File: config.mk
export PLATFORM = asap7
export DESIGN_NAME = stage_link_rx_flat
export DESIGN_NICKNAME = d
export VERILOG_FILES = /design/src/rtl/async_cpu_pkg.sv /design/src/rtl/stage_link_rx_if.sv /design/src/rtl/sync_bit.sv /design/src/rtl/stage_link_rx.sv /design/src/flat_wrapper.sv
export SDC_FILE = /design/constraint.sdc
export NUM_CORES = 1
export LEC_CHECK = 0
export ABC_AREA = 0
export BUFFER_PORTS_ARGS = -buffer_cell BUFx2_ASAP7_75t_R
export CAP_MARGIN = 20
export CORE_UTILIZATION = 50
export CORNER = TC
export CTS_CLUSTER_SIZE = 40
export DETAILED_ROUTE_END_ITERATION = 7
export PLACE_DENSITY = 0.81
export RECOVER_POWER = 50
export SLEW_MARGIN = 30
export SYNTH_ARGS = -nofsm -noshare
export SYNTH_HDL_FRONTEND = slang
export SYNTH_HIERARCHICAL = 1
export SYNTH_MINIMUM_KEEP_SIZE = 0
export SYNTH_SLANG_ARGS = --single-unit
File: constraint.sdc
# times in ps, capacitances in fF
create_clock -name clk -period 610 [get_ports clk]
set_input_delay 61 -clock clk [delete_from_list [all_inputs] [get_ports clk]]
set_output_delay 61 -clock clk [all_outputs]
set_load 1 [all_outputs]
File: src/rtl/async_cpu_pkg.sv
// Shared types and defaults for the stage-to-stage 4-phase bundled-data links.
package async_cpu_pkg;

    typedef enum logic [1:0] {
        IDLE     = 2'd0,
        CAPTURE  = 2'd1,
        WAIT_LOW = 2'd2
    } link_state_t;

    localparam int LINK_DATA_W      = 32;
    localparam int LINK_SYNC_STAGES = 2;
    localparam int LINK_DEPTH       = 2;
    localparam int LINK_XFER_W      = 8;

endpackage

File: src/rtl/stage_link_rx_if.sv
// Bundle of the upstream req/ack/data channel and the local valid/ready output.
interface stage_link_rx_if
    import async_cpu_pkg::*;
#(
    parameter int DATA_W = LINK_DATA_W,
    parameter int DEPTH  = LINK_DEPTH
);

    // Upstream: 4-phase; data_in is stable from req_in rise until ack_out rise.
    // Local: a word transfers on every edge where out_valid && out_ready are
    // both high; out_valid never depends on out_ready, and out_ready while
    // out_valid is low has no effect.
    logic                    req_in;
    logic [DATA_W-1:0]       data_in;
    logic                    ack_out;
    logic                    out_valid;
    logic                    out_ready;
    logic [DATA_W-1:0]       out_data;
    logic [$clog2(DEPTH):0]  fill_level;
    logic [LINK_XFER_W-1:0]  xfer_count;

    modport master (
        output req_in, data_in, out_ready,
        input  ack_out, out_valid, out_data, fill_level, xfer_count
    );

    modport slave (
        input  req_in, data_in, out_ready,
        output ack_out, out_valid, out_data, fill_level, xfer_count
    );

endinterface

File: src/rtl/sync_bit.sv
// N-flop single-bit synchroniser; also used on the transmit side for ack.
module sync_bit #(
    parameter int STAGES = 2
) (
    input  logic clk,
    input  logic reset,
    input  logic d,
    output logic q
);

    logic [STAGES-1:0] chain;

    always_ff @(posedge clk or posedge reset) begin
        if (reset) begin
            chain <= '0;
        end else begin
            chain <= {chain[STAGES-2:0], d};
        end
    end

    assign q = chain[STAGES-1];

endmodule

File: src/rtl/stage_link_rx.sv
// Receive end of a 4-phase bundled-data link: sync req, capture word, ack,
// and buffer words in a small FIFO drained through valid/ready.
module stage_link_rx
    import async_cpu_pkg::*;
#(
    parameter int DATA_W      = LINK_DATA_W,
    parameter int SYNC_STAGES = LINK_SYNC_STAGES,
    parameter int DEPTH       = LINK_DEPTH
) (
    input  logic               clk,
    input  logic               reset,
    stage_link_rx_if.slave     link,
    output link_state_t        state
);

    localparam int PTR_W = $clog2(DEPTH);
    localparam int CNT_W = PTR_W + 1;

    logic                     req_s;
    link_state_t              state_q, state_d;
    logic                     ack_q, ack_d;
    logic [PTR_W-1:0]         wr_q, wr_d;
    logic [PTR_W-1:0]         rd_q, rd_d;
    logic [CNT_W-1:0]         count_q, count_d;
    logic [DATA_W-1:0]        head_q, head_d;
    logic [LINK_XFER_W-1:0]   xfer_q;
    logic [DATA_W-1:0]        mem [DEPTH];
    logic                     wr_en;
    logic                     pop;
    logic                     has_room;

    sync_bit #(
        .STAGES (SYNC_STAGES)
    ) u_req_sync (
        .clk   (clk),
        .reset (reset),
        .d     (link.req_in),
        .q     (req_s)
    );

    // The room decision uses the pre-edge count, so a pop in the same cycle
    // only helps on the following cycle.
    assign has_room = (count_q < CNT_W'(DEPTH));
    assign wr_en    = (state_q == CAPTURE);
    assign pop      = (count_q != '0) && link.out_ready;

    always_ff @(posedge clk or posedge reset) begin
        if (reset) begin
            state_q <= IDLE;
            ack_q   <= 1'b0;
        end else begin
            state_q <= state_d;
            ack_q   <= ack_d;
        end
    end

    always_comb begin
        state_d = state_q;
        ack_d   = ack_q;
        case (state_q)
            IDLE: begin
                ack_d = 1'b0;
                if (req_s && has_room) begin
                    state_d = CAPTURE;
                end
            end
            CAPTURE: begin
                ack_d   = 1'b1;
                state_d = WAIT_LOW;
            end
            WAIT_LOW: begin
                ack_d = 1'b1;
                if (!req_s) begin
                    ack_d   = 1'b0;
                    state_d = IDLE;
                end
            end
            default: begin
                ack_d   = 1'b0;
                state_d = IDLE;
            end
        endcase
    end

    always_comb begin
        wr_d    = wr_q + PTR_W'(wr_en);
        rd_d    = rd_q + PTR_W'(pop);
        count_d = count_q + CNT_W'(wr_en) - CNT_W'(pop);
        head_d  = head_q;
        // A word written into an empty (or just-emptied) FIFO is the new head.
        if (count_d != '0) begin
            if (wr_en && (wr_q == rd_d)) begin
                head_d = link.data_in;
            end else begin
                head_d = mem[rd_d];
            end
        end
    end

    always_ff @(posedge clk or posedge reset) begin
        if (reset) begin
            wr_q    <= '0;
            rd_q    <= '0;
            count_q <= '0;
            head_q  <= '0;
            xfer_q  <= '0;
        end else begin
            wr_q    <= wr_d;
            rd_q    <= rd_d;
            count_q <= count_d;
            head_q  <= head_d;
            if (wr_en) begin
                xfer_q <= xfer_q + 1'b1;
            end
        end
    end

    always_ff @(posedge clk) begin
        if (wr_en) begin
            mem[wr_q] <= link.data_in;
        end
    end

    assign link.ack_out    = ack_q;
    assign link.out_valid  = (count_q != '0);
    assign link.out_data   = head_q;
    assign link.fill_level = count_q;
    assign link.xfer_count = xfer_q;
    assign state           = state_q;

endmodule
File: src/flat_wrapper.sv
// flat-port wrapper written by rule: the top's interface ports become plain ports
module stage_link_rx_flat import async_cpu_pkg::*;
#(
    parameter int DATA_W      = LINK_DATA_W,
    parameter int SYNC_STAGES = LINK_SYNC_STAGES,
    parameter int DEPTH       = LINK_DEPTH
)
  (clk, reset, state, link_req_in, link_data_in, link_out_ready, link_ack_out, link_out_valid, link_out_data, link_fill_level, link_xfer_count);
  stage_link_rx_if #(.DATA_W(DATA_W), .DEPTH(DEPTH)) link_i ();
  input  logic clk;
  input  logic reset;
  output link_state_t state;
  input wire logic [$bits(link_i.req_in)-1:0] link_req_in;
  input wire logic [$bits(link_i.data_in)-1:0] link_data_in;
  input wire logic [$bits(link_i.out_ready)-1:0] link_out_ready;
  output wire logic [$bits(link_i.ack_out)-1:0] link_ack_out;
  output wire logic [$bits(link_i.out_valid)-1:0] link_out_valid;
  output wire logic [$bits(link_i.out_data)-1:0] link_out_data;
  output wire logic [$bits(link_i.fill_level)-1:0] link_fill_level;
  output wire logic [$bits(link_i.xfer_count)-1:0] link_xfer_count;
  assign link_i.req_in = link_req_in;
  assign link_i.data_in = link_data_in;
  assign link_i.out_ready = link_out_ready;
  assign link_ack_out = link_i.ack_out;
  assign link_out_valid = link_i.out_valid;
  assign link_out_data = link_i.out_data;
  assign link_fill_level = link_i.fill_level;
  assign link_xfer_count = link_i.xfer_count;
  stage_link_rx #(.DATA_W(DATA_W), .SYNC_STAGES(SYNC_STAGES), .DEPTH(DEPTH)) u_core (.clk(clk), .reset(reset), .link(link_i), .state(state));
endmodule
Word level (Yosys, flattened, before mapping)
Memory sizes are Yosys's and may differ from the RTL's. A register that Yosys moved wholly into a read port is not among the register bits.
Cells that the tools add are included.
- eq/ne operators: 4
- magnitude comparators: 1
- multiplexer cells: 7
- add/sub/neg operators: 5
- reductions and logical operators: 6
- operator list (operator ; count):
    $add 8x1->8 const B ; 1
    $pmux 2 s3 ; 1
    $mux 2 ; 2
    $reduce_bool 2->1 ; 2
    $mux 1 ; 3
    $add 1x1->1 ; 2
    $add 2x1->2 ; 1
    $eq 2x1->1 const B ; 1
    $eq 2x2->1 const B ; 1
    $logic_and 1x1->1 ; 2
    $logic_not 2->1 ; 1
    $lt 2x2->1 const B ; 1
    $ne 2x1->1 const B ; 1
    $ne 2x2->1 const B ; 1
    $pmux 1 s2 ; 1
    $reduce_and 2->1 ; 1
    $sub 2x1->2 ; 1
- RAM bits: 64
- output and inout bits: 46
- bits of input ports: 36
- flip-flop bits (word level): 17
- logic and storage cells: 31
- memories: 1
- memories (memory ; depth ; width ; read ports ; clocked after Yosys merged registers in ; write ports ; line ; text):
    u_core.mem ; 2 ; 32 ; 1 ; 1 ; 1 ; stage_link_rx.sv:27 ; logic [DATA_W-1:0] mem [DEPTH];

Logic depth before layout (Yosys ltp)
Gate-level depths: netlist of run 1.
- word-level depth: 4
- mapped depth: 8
- depth with buffers taken out: 5

Cells and area by module
Netlist of run 1, hierarchy kept.
- by module, submodules not included (module ; seq. area each (um2) ; cells each ; area each (um2) ; times used):
    stage_link_rx ; 36.479 ; 717 ; 98.721 ; 1
    sync_bit ; 0.758 ; 6 ; 1.021 ; 1

Worst setup path before layout of run 1
Ideal clock, no wire load.
- kind: flip-flop to flip-flop
- start point: register u_core.count_q[0], in the netlist u_core/link.fill_level[0]
- end point: register u_core.head_q[0], in the netlist u_core/link.out_data[0] (read register of u_core.mem)
- clock period less this slack: 280.7 ps
- library setup time: 19.0 ps
- data required time: 591.0 ps
- stages on the path, launching flop included: 9
- arrival: 261.7 ps
- path buffers: 3
- path slack: 329.3 ps
- cell sequence: DFFASRHQNx1 NAND2x2 AO21x1 BUFx6f BUFx12f BUFx12f AO32x1 AOI221x1 OA31x2
- word-level cells in the longest chain between the ends: 4
- elaborated cells between the ends (all ways): 6
- those cells by class: add/sub: 3; reduce/logical: 3
- RTL lines (element ; line ; text):
    start: declaration ; stage_link_rx.sv:24 ; logic [CNT_W-1:0] count_q, count_d;
    start signal: assignment ; stage_link_rx.sv:110 ; count_q <= count_d;
    $reduce_bool 2->1 * ; - ;
    named net link_out_valid ; flat_wrapper.sv:17 ; output wire logic [$bits(link_i.out_valid)-1:0] link_out_valid;
    $logic_and 1x1->1 * ; stage_link_rx.sv:45 ; assign pop = (count_q != '0) && link.out_ready;
    $sub 2x1->2 ; stage_link_rx.sv:88 ; count_d = count_q + CNT_W'(wr_en) - CNT_W'(pop);
    $reduce_bool 2->1 ; stage_link_rx.sv:91 ; if (count_d != '0) begin
    end: declaration ; stage_link_rx.sv:25 ; logic [DATA_W-1:0] head_q, head_d;
Mark *: on every way through the listed nets, which the timed path passes. The rest lies on a longest branch.
A chain may end at the register's enable or synchronous reset.

Final worst setup path of run 1
- start point: register u_core.count_q[1], in the netlist u_core/link.fill_level[1]
- end point: register u_core.head_q[9], in the netlist u_core/link.out_data[9] (read register of u_core.mem)
- word-level cells in the longest chain between the ends: 4
- elaborated cells between the ends (all ways): 6
- those cells by class: add/sub: 3; reduce/logical: 3
- RTL lines (element):
    parallel branches: the longest is 4 deep, another holds $add 2x1->2
Several ways; the timed one is not identified.

==> results.md, run 1 <==
- Status: finished clean
- Core Region: 197.9 sq um
- Yosys warnings: 34
- Critical Path End Type: register
- Hold path startpoint: link_data_in[23]
- Multi-input gate area: 50.93 sq um
- RSZ-0062 raised after global routing: no
- Filler cells: 1,013
- Clock buffer depth: 2
- Root Driver: BUFx4
- Fraction of layout cells with a size suffix above 1: 0.3031
- Syn Area/Cell: 0.1380 sq um
- PD cells: 13,990 nW/um^2
- Dpl hpwl: 1136 um
- Post-layout nets: 861
- Global route overflow: 0
- Vias in the first global route: 6,313
- Gate Count Post-Synth: 723
- Largest net degree at the start of global routing: 67
- GRT Total Usage: 0.08798
- Top FF cell, synth: DFFHQNx1
- Clock sinks: 113
- Setup Fix Bufs, Post-CTS: 0
- Pins Over Slew Limit: 0
- FFs w/ async S/R, synth: 0.4336
- Ant diodes: 0
- Final Power: 0.001561 W
- Width of the die: 16.12 um
- Reg2reg start: u_core/link.fill_level[1]
- Final setup fails: 0
- H-tree levels: 4
- DRC viols: 0
- Mapped cell area: 99.74 sq um
- Setup_tns: 0 ps
- Reg clk slew, reported paths: 14 ps
- Peak supply drop: 4.498 mV
- Critical path launch point type: register
- CTS tree: built
- Critical Path RT: 672 ps
- Global-route wire length before repair: 3018 um
- Highest clock rate: 2269 MHz
- Hold Path Class: in2reg
- Via density: 7.277
- Drt total wl: 1871 um
- DIE HEIGHT: 16.12 um
- Max-cap violations: 0
- Clock Skews: 4.714 ps
- Leak Pwr: 76.19 nW
- Fin crit share: 0.7226
- Post-detailed-route count of antenna-violating nets: 0
- FF-to-FF End: u_core/link.out_data[9]
- DR vias: 6,855
- Clk Latency, worst-skew pair: 83 ps
- Synth Register Bits: 113
- Site row count: 52
- Type of the worst setup path: reg2reg
- PortBufs: 81
- R2R setup slack: 169 ps
- Synthesis-to-finish area growth: 11.90%
- Cts bufs inserted: 17
- Slew HR: 0.3918
- Hold Fails Final Rpt: 0
- Worst r2r path cells: 6
- Reg area: 37.24 sq um
- Worst path arrival time: 503 ps
- Placer congestion estimate: 0.5506
- Resized cells post-CTS: 0
- WHS Path Cells: 2
- Starting Density: 0.5041
- Tightest Pin Transition: 194.6 ps
- DR pass1 iterations: 4
- Die area: 260.0 sq um
- Fin crit period: 440.8 ps
- Register area share after synthesis: 0.3733
- WL/cell: 1.986 um
- Hold path endpoint: u_core/mem[0][23]
- Worst hold slack: 3.138 ps
- I/O pin count: 82
- Initial drt markers: 228
- Netlist cell types: 33
- Maximum fanout along the worst path: 60
## per-layer routing
metal  share of wire  wire length, um  up-vias  global-route usage
M2              0.37              685     3745              0.1913
M5             0.042               79        0             0.03443
M7                 0                0        -                   0
M3              0.50              928      384              0.1790
M4             0.095              177       73             0.02490
M1                 -                -     2653                   -
M6                 0                0        0                   0
## sequential cells by signal, indices dropped and copies added (netlist names)
| register | cells |
|---|---|
| u_core/link.xfer_count | 8 |
| u_core/link.out_data | 32 |
| u_core/state | 2 |
| u_core/mem | 64 |
| u_core/link.ack_out | 1 |
| u_core/rd_q | 1 |
| u_core/wr_q | 1 |
| u_core/u_req_sync/chain | 2 |
| u_core/link.fill_level | 2 |
## cell usage in the layout (no fill, tap or decap), types with 2 or more instances in the layout
cell         Yosys  routed
AND2x2           4       4
AND3x1          67      67
AO21x1          38      36
AO21x2           0       2
AO32x1          32      32
AOI211x1        32      32
AOI221x1        32      32
BUFx10           0      20
BUFx2           44      99
BUFx3           11       8
BUFx4f           4       7
DFFASRHQNx1     49      49
DFFHQNx1        64      64
INVx1          111     114
INVx3            3       3
NAND2x1         66      67
NOR2x1          33      33
OA21x2          64      64
OA31x2          32      32
OR3x1            3       3
TIEHIx1          2      49
XNOR2x2         10      10
## worst max-delay path: stages (launching register included)
cell and delay [ps]:
DFFASRHQNx1 77, NAND2x1 44, AO21x2 88, BUFx3 93, AND3x1 44, OA21x2 24, OA31x2 25
## what timing repair did
item                                    CTS  global route
hold buffers                              8             2
endpoints found under the hold margin     7             2
endpoints found under the setup margin    0             0
## cells in the mapped netlist, types with 2 or more instances
cell type | n | share of area
NAND2x2 | 2 | 0.0029
BUFx4f | 4 | 0.0047
BUFx3 | 11 | 0.0096
NOR2x1 | 33 | 0.029
DFFHQNx1 | 64 | 0.19
AND2x2 | 4 | 0.0035
DFFASRHQNx1 | 49 | 0.19
INVx2 | 2 | 0.0012
OA21x2 | 64 | 0.065
INVx1 | 111 | 0.049
BUFx6f | 6 | 0.0088
OA31x2 | 32 | 0.070
BUFx5 | 2 | 0.0023
AND3x1 | 67 | 0.059
XNOR2x2 | 10 | 0.016
BUFx2 | 44 | 0.032
AOI221x1 | 32 | 0.065
AOI211x1 | 32 | 0.056
AO21x1 | 38 | 0.033
INVx3 | 3 | 0.0022
BUFx12f | 2 | 0.0053
OR3x1 | 3 | 0.0026
NAND2x1 | 66 | 0.058
AO32x1 | 32 | 0.037
TIEHIx1 | 2 | 0.00088
## area by class of cell
| type | instances | area share |
|---|---|---|
| multi-input combinational | 423 | 0.4563 |
| sequential | 113 | 0.3336 |
| timing repair buffer | 105 | 0.07028 |
| clock buffer | 31 | 0.04677 |
| inverter | 116 | 0.04598 |
| tap | 104 | 0.02717 |
| tie | 49 | 0.01920 |
| clock inverter | 1 | 0.0006532 |
## worst max path at each step
| stage | startpoint | to | cells past startpoint | slack [ps] |
|---|---|---|---|---|
| 2_1_floorplan | u_core/link.fill_level[0] | u_core/link.out_data[0] | 8 | 329 |
| 3_3_place_gp | u_core/link.fill_level[1] | u_core/link.out_data[5] | 6 | 204 |
| 3_5_place_dp | u_core/link.fill_level[1] | u_core/link.out_data[2] | 6 | 197 |
| 4_1_cts | u_core/link.fill_level[1] | u_core/link.out_data[9] | 6 | 193 |
| 5_1_grt | u_core/link.fill_level[1] | u_core/link.out_data[9] | 6 | 155 |
| 6_report | u_core/link.fill_level[1] | u_core/link.out_data[9] | 6 | 169 |
## stage by stage
step                cell area, sq um  utilization  setup slack [ps]  instances
CTS                            111.5       0.5634             193.0        938
finish                         111.6       0.5640             169.2        942
detailed placement             105.6       0.5337             196.9        898
global placement               105.6       0.5337             203.8        898
floorplan                      101.8            -             329.3        770
global route                   111.6       0.5640             155.3        942
## report_power, final
group          switching, W  total [W]  internal (W)
Sequential        0.0000955   0.000501      0.000406
Combinational      0.000417   0.000802      0.000386
Clock             0.0000902   0.000258      0.000168
## cells by family (layout without fill, tap and decap cells)
| logic type | after synthesis | count (layout) | share of synthesized area |
|---|---|---|---|
| DFF | 113 | 113 | 0.3733 |
| buffers and inverters | 185 | 253 | 0.1149 |
| other | 2 | 49 | 0.0008771 |
| AOI/OAI and AO/OA | 233 | 233 | 0.3318 |
| and+or+nand+nor | 180 | 180 | 0.1630 |
| xor gates and xnor gates | 10 | 10 | 0.01608 |
(Power assumes the default switching activity.)
==> inputs of run 2 (changes only) <==
Settings changed: PLACE_DENSITY 0.81 to 0.84.
Clock period 610 ps to 405 ps, I/O delays scaled along.
==> run 2 against run 1 <==
  * Register-to-register slack lost 110 ps
  * Sequential share of layout area decreased by 1.8 points
  * Die area unchanged
  * Critical path depth did not move
  * Largest power group unchanged
  * Sequential power increased by 52%
  * Highest routed layer unchanged
  * Power up 53%
  * First-iteration DRC count down 21%
==> results.md, run 2 (same netlist as run 1, synthesis figures left out) <==
- Status: finished clean
- Reg with most FFs: u_core/mem
- Pins Over Slew Limit: 0 (unchanged)
- Max-cap violations: 0 (unchanged)
- Hold Fails Final Rpt: 0 (unchanged)
- Hold Path Class: in2reg
- Worst path arrival time: 408 ps (-95 ps)
- Synthesis-to-finish area growth: 18.40%
- Via density: 7.105 (-2.4%)
- Fin crit share: 0.8540 (+0.1314)
- Initial drt markers: 180 (-21%)
- Site row count: 52 (unchanged)
- Clk Latency, worst-skew pair: 83 ps (about the same)
- Setup Fix Bufs, Post-CTS: 0 (unchanged)
- Die area: 260.0 sq um (unchanged)
- Critical Path RT: 467 ps (-205 ps)
- Core Region: 197.9 sq um (unchanged)
- Clock buffer depth: 2 (unchanged)
- Critical Path End Type: register
- Placed Area: 106.6 sq um (+0.91%)
- Peak supply drop: 6.637 mV (+48%)
- Multi-input gate area: 50.93 sq um (unchanged)
- RSZ-0062 raised after global routing: no
- Root Driver: BUFx4
- DRC viols: 0 (unchanged)
- Most frequent cells in the layout: BUFx2, INVx1, NAND2x1, AND3x1
- Largest net degree at the start of global routing: 48 (-28%)
- Post-detailed-route count of antenna-violating nets: 0 (unchanged)
- Final Cell Area: 118.1 sq um (+5.8%)
- DIE HEIGHT: 16.12 um (unchanged)
- Reg clk slew, reported paths: 14 ps (about the same)
- Dpl hpwl: 1248 um (+9.8%)
- Highest clock rate: 2891 MHz (+27%)
- Global-route wire length before repair: 3201 um (+6.1%)
- Leak Pwr: 83.27 nW (+9.3%)
- Max FFs per register: 64 (unchanged)
- GRT Total Usage: 0.09316 (+0.005172)
- Critical path launch point type: register
- Reg area: 37.24 sq um (unchanged)
- Tightest Pin Transition: 179.7 ps (-14.95 ps)
- Fin crit period: 345.9 ps (-94.93 ps)
- Placer congestion estimate: 0.5529 (+0.42%)
- Final setup fails: 0 (unchanged)
- WL/cell: 1.951 um (-1.8%)
- CTS tree: built
- Type of the worst setup path: reg2reg
- Slew HR: 0.4385 (+0.04671)
- DR pass1 iterations: 4 (unchanged)
- Commonest non-fill, non-tap cell in the layout: BUFx2
- Clock sinks: 113 (unchanged)
- PortBufs: 81 (unchanged)
- Cts bufs inserted: 17 (unchanged)
- Filler cells: 947 (-6.5%)
- Post-layout nets: 944 (+9.6%)
- Fraction of layout cells with a size suffix above 1: 0.3663 (+0.06320)
- Global route overflow: 0 (unchanged)
- Vias in the first global route: 6,596 (+4.5%)
- H-tree levels: 4 (unchanged)
- Setup_tns: 0 ps (unchanged)
- Ant diodes: 0 (unchanged)
- Starting Density: 0.5041 (unchanged)
- Clock Skews: 4.289 ps (-0.4249 ps)
- PD cells: 20,290 nW/um^2 (+45%)
- Width of the die: 16.12 um (unchanged)
- DR vias: 7,276 (+6.1%)
- Drt total wl: 1998 um (+6.8%)
- Maximum fanout along the worst path: 42 (-30%)
- I/O pin count: 82 (unchanged)
## run 2: critical path, cell delays in order, from the launching register on
cell,delay [ps]
DFFASRHQNx1,78
NAND2x1,44
AO21x2,42
BUFx3,57
AND3x1,40
OA21x2,23
OA31x2,25
## run 2: power breakdown
group / leakage (nW) / internal, W / total (W) / switching, W
combinational: 52.1 / 0.000603 / 0.00124 / 0.000636
sequential: 23.4 / 0.000611 / 0.000762 / 0.000151
clock: 7.70 / 0.000260 / 0.000395 / 0.000135
## run 2: final timing paths
check / to / cells past startpoint / from / slack (ps)
setup / recovery: u_core/link.out_data[15] / 6 / u_core/link.fill_level[1] / 59
hold / removal: u_core/mem[0][25] / 3 / link_data_in[25] / 4
setup reg to reg: u_core/link.out_data[15] / 6 / u_core/link.fill_level[1] / 59
hold reg to reg: u_core/u_req_sync/chain[1] / 1 / u_core/u_req_sync/chain[0] / 54
max in group asynchronous: u_core/link.out_data[28] / 6 / reset / 193
min in group asynchronous: u_core/u_req_sync/chain[0] / 6 / reset / 25
## run 2: per-stage QoR
| stage | setup WS [ps] | total power [W] | hold WS, ps | utilization | std cells |
|---|---|---|---|---|---|
| detailed placement | 79.28 | 0.001991 | 44.92 | 0.5386 | 907 |
| global route | 51.67 | 0.002478 | 0.5984 | 0.5968 | 1024 |
| CTS | 77.09 | 0.002394 | 0.002956 | 0.5867 | 995 |
| finish | 59.12 | 0.002396 | 4.460 | 0.5968 | 1024 |
| floorplan | 124.3 | 0.001877 | 22.32 | - | 770 |
| global placement | 84.06 | 0.001975 | 44.48 | 0.5386 | 907 |
## run 2: repair_timing
action	in CTS	in global routing
hold endpoints to repair	68	50
gates resized for setup	0	0
hold buffers	57	27
## run 2: layout make-up
type                            instances  share of cell area
Sequential cell                       113              0.3153
Tap cell                              104             0.02568
Clock buffer                           30             0.04481
Clock inverter                          1           0.0006173
Timing Repair Buffer                  188              0.1205
Inverter                              116             0.04370
Multi-Input combinational cell        423              0.4312
Tie cell                               49             0.01815
## run 2: layer usage
layer	vias to the layer above	routed length [um]	track usage
M3	493	1012	0.1866
M7	-	0	0
M5	0	44	0.02306
M4	65	197	0.02580
M6	0	0	0
M1	2818	-	-
M2	3900	743	0.2184
==> inputs of run 3 (changes only) <==
Settings changed: SYNTH_HIERARCHICAL 1 to default, SYNTH_MINIMUM_KEEP_SIZE 0 to default.
==> run 3 against run 2 <==
  * Die area about the same
  * Non-clock buffer count decreased by 11
  * Clock power decreased by 2%
  * Synthesized area about the same
  * Sequential share of layout area increased by 0.30 points
  * Global-route usage decreased by 0.46 points
  * Synthesized cell count decreased by 0.28%
  * Final area decreased by 0.95%
  * Final cell count decreased by 1.1%
  * Via count decreased by 3.2%
  * Critical endpoint is now u_core.link.out_data[21]
  * Highest routed layer unchanged
==> results.md, run 3 <==
- Register area share after synthesis: 0.3731 (about the same)
- Core Region: 197.9 sq um (unchanged)
- Final Power: 0.002313 W (-3.5%)
- Worst path arrival time: 423 ps (+15 ps)
- Site row count: 52 (unchanged)
- Maximum fanout along the worst path: 31 (-26%)
- FF-to-FF End: u_core.link.out_data[21]
- Max FFs per register: 64 (unchanged)
- Highest clock rate: 2766 MHz (-4.3%)
- Fin crit period: 361.5 ps (+15.67 ps)
- WL/cell: 1.869 um (-4.2%)
- DRC viols: 0 (unchanged)
- Hold Path Class: in2reg
- Top FF cell, synth: DFFHQNx1
- GRT Total Usage: 0.08857 (-0.004587)
- H-tree levels: 4 (unchanged)
- Filler cells: 989 (+4.4%)
- Peak supply drop: 6.778 mV (+2.1%)
- Final Cell Area: 117.0 sq um (-0.95%)
- Hold path startpoint: link_data_in[30]
- Most frequent cells after synthesis: INVx1, NAND2x1, AND3x1, DFFHQNx1, OA21x2
- Wire length on M2: 675 um (-9.2%)
- Gate Count Post-Synth: 721 (-0.28%)
- Hold Fails Final Rpt: 0 (unchanged)
- Hold path endpoint: u_core.mem[1][30]
- Dpl hpwl: 1218 um (-2.4%)
- Clk Latency, worst-skew pair: 82 ps (about the same)
- DR vias: 7,043 (-3.2%)
- Clock buffer depth: 2 (unchanged)
- PD cells: 19,770 nW/um^2 (-2.6%)
- Synth Register Bits: 113 (unchanged)
- Setup_tns: 0 ps (unchanged)
- Clock sinks: 113 (unchanged)
- Max-cap violations: 0 (unchanged)
- Largest net degree at the start of global routing: 65 (+35%)
- Width of the die: 16.13 um (about the same)
- Post-detailed-route count of antenna-violating nets: 0 (unchanged)
- Critical path launch point type: register
- Setup Fix Bufs, Post-CTS: 0 (unchanged)
- Fraction of layout cells with a size suffix above 1: 0.3553 (-0.01097)
- Synth area leaders: DFFHQNx1, DFFASRHQNx1, OA31x2
- Critical Path RT: 466 ps (about the same)
- FFs w/ async S/R, synth: 0.4336 (unchanged)
- WHS Path Cells: 3 (unchanged)
- Leak Pwr: 82.32 nW (-1.1%)
- DR pass1 iterations: 4 (unchanged)
- Most frequent cells in the layout: BUFx2, INVx1, NAND2x1, AND3x1
- Drt total wl: 1893 um (-5.3%)
- Reg with most FFs: u_core.mem
- Fin crit share: 0.8927 (+0.03869)
- Ant diodes: 0 (unchanged)
- CTS tree: built
- Placed Area: 106.6 sq um (about the same)
- Resized cells post-CTS: 0 (unchanged)
- Global route overflow: 0 (unchanged)
- Vias in the first global route: 6,526 (-1.1%)
- M4 wire length: 142 um (-28%)
- I/O pin count: 82 (unchanged)
- Netlist cell types: 31 (-6.1%)
- Cts bufs inserted: 17 (unchanged)
- Commonest non-fill, non-tap cell in the layout: BUFx2
- Final setup fails: 0 (unchanged)
- DIE HEIGHT: 16.13 um (about the same)
- Initial drt markers: 173 (-3.9%)
- R2R setup slack: 43 ps (-16 ps)
- Synthesis-to-finish area growth: 17.19%
- Non-Filler Instances: 1,013 (-1.1%)
- Status: finished clean
- Post-CTS Hold Fix Bufs: 58 (+1.8%)
- Dpl cells: 905 (-0.22%)
- Yosys warnings: 1 (-97%)
- Reg clk slew, reported paths: 13 ps (about the same)
- Die area: 260.1 sq um (about the same)
- Area leader, netlist: DFFHQNx1
- Critical Path End Type: register
- Via density: 6.953 (-2.2%)
- Post-layout nets: 932 (-1.3%)
- Starting Density: 0.5044 (about the same)
- Slew HR: 0.4468 (+0.008284)
- Clock Skews: 4.785 ps (+0.4960 ps)
- Type of the worst setup path: reg2reg
- Placer congestion estimate: 0.5438 (-1.6%)
- Top-count cell post-synth: INVx1
- RSZ-0062 raised after global routing: no
- Syn Area/Cell: 0.1384 sq um (+0.35%)
- Tightest Pin Transition: 177.0 ps (-2.651 ps)
- M3 wire len: 1013 um (about the same)
- PortBufs: 81 (unchanged)
- Worst r2r path cells: 5 (-1)
- Global-route wire length before repair: 3049 um (-4.7%)
- Yosys top cell area share: 0.1870 (about the same)
- Reg2reg start: u_core.state[0]
- Mapped cell area: 99.82 sq um (about the same)
- Root Driver: BUFx4
- Pins Over Slew Limit: 0 (unchanged)
## run 3: cell types whose count changed in the layout (fill, tap and decap cells not counted), sizes merged, moves of 2 or more
cell	delta
OR3	+3
BUF	-10
AND3	-2
INV	-2
AND4	+2
## run 3: worst max-delay path, stage by stage, from the launching register on
cell,delay [ps]
DFFASRHQNx1,72
INVx1,69
AND4x1,50
AO21x2,23
BUFx3,54
OA31x2,54
## run 3: cell families (layout without fill, tap and decap cells)
| group | Yosys count | in the layout | share of synthesized area |
|---|---|---|---|
| xor+xnor | 9 | 9 | 0.01446 |
| other cells | 1 | 49 | 0.0004382 |
| simple gates | 183 | 183 | 0.1654 |
| flops | 113 | 113 | 0.3731 |
| buf+inv | 183 | 323 | 0.1163 |
| compound gates | 232 | 232 | 0.3304 |
## run 3: layout make-up
cell class | instances | area [sq um] | share of cell area
multi-input cells | 424 | 50.90 | 0.4351
flip-flops and latches | 113 | 37.24 | 0.3183
repair buffers | 177 | 13.37 | 0.1143
clock buffers | 31 | 5.234 | 0.04475
inverters | 114 | 4.986 | 0.04263
well taps | 104 | 3.033 | 0.02593
tie cells | 49 | 2.143 | 0.01832
clock inverters | 1 | 0.07290 | 0.0006232
## run 3: metrics by stage
step           setup WS, ps  hold WS, ps    util
3_5_place_dp          55.20        46.34  0.5385
4_1_cts               50.97      0.08297  0.5867
2_1_floorplan         125.5        30.12       -
5_1_grt               32.28      0.03771  0.5911
6_report              43.45        2.221  0.5911
3_3_place_gp          60.17        45.89  0.5362
## run 3: worst max-delay path by stage
| stage | start | end |
|---|---|---|
| 2_1_floorplan | u_core.link.fill_level[0] | u_core.link.out_data[20] |
| 3_3_place_gp | u_core.state[0] | u_core.link.out_data[4] |
| 3_5_place_dp | u_core.state[0] | u_core.link.out_data[4] |
| 4_1_cts | u_core.state[0] | u_core.link.out_data[4] |
| 5_1_grt | u_core.state[0] | u_core.link.out_data[6] |
| 6_report | u_core.state[0] | u_core.link.out_data[21] |
## run 3: metal layers
| metal | global-route usage | part of all wire | up-vias |
|---|---|---|---|
| M4 | 0.01935 | 0.075 | 71 |
| M6 | 0 | 0 | 0 |
| M5 | 0.02960 | 0.033 | 0 |
| M2 | 0.1827 | 0.36 | 3823 |
| M3 | 0.1963 | 0.54 | 354 |
| M1 | - | - | 2795 |
| M7 | 0 | 0 | - |
## run 3: power breakdown
group          total (W)  switching, W  internal [W]
logic            0.00118      0.000607      0.000574
clock network   0.000387      0.000133      0.000254
registers       0.000744      0.000141      0.000603
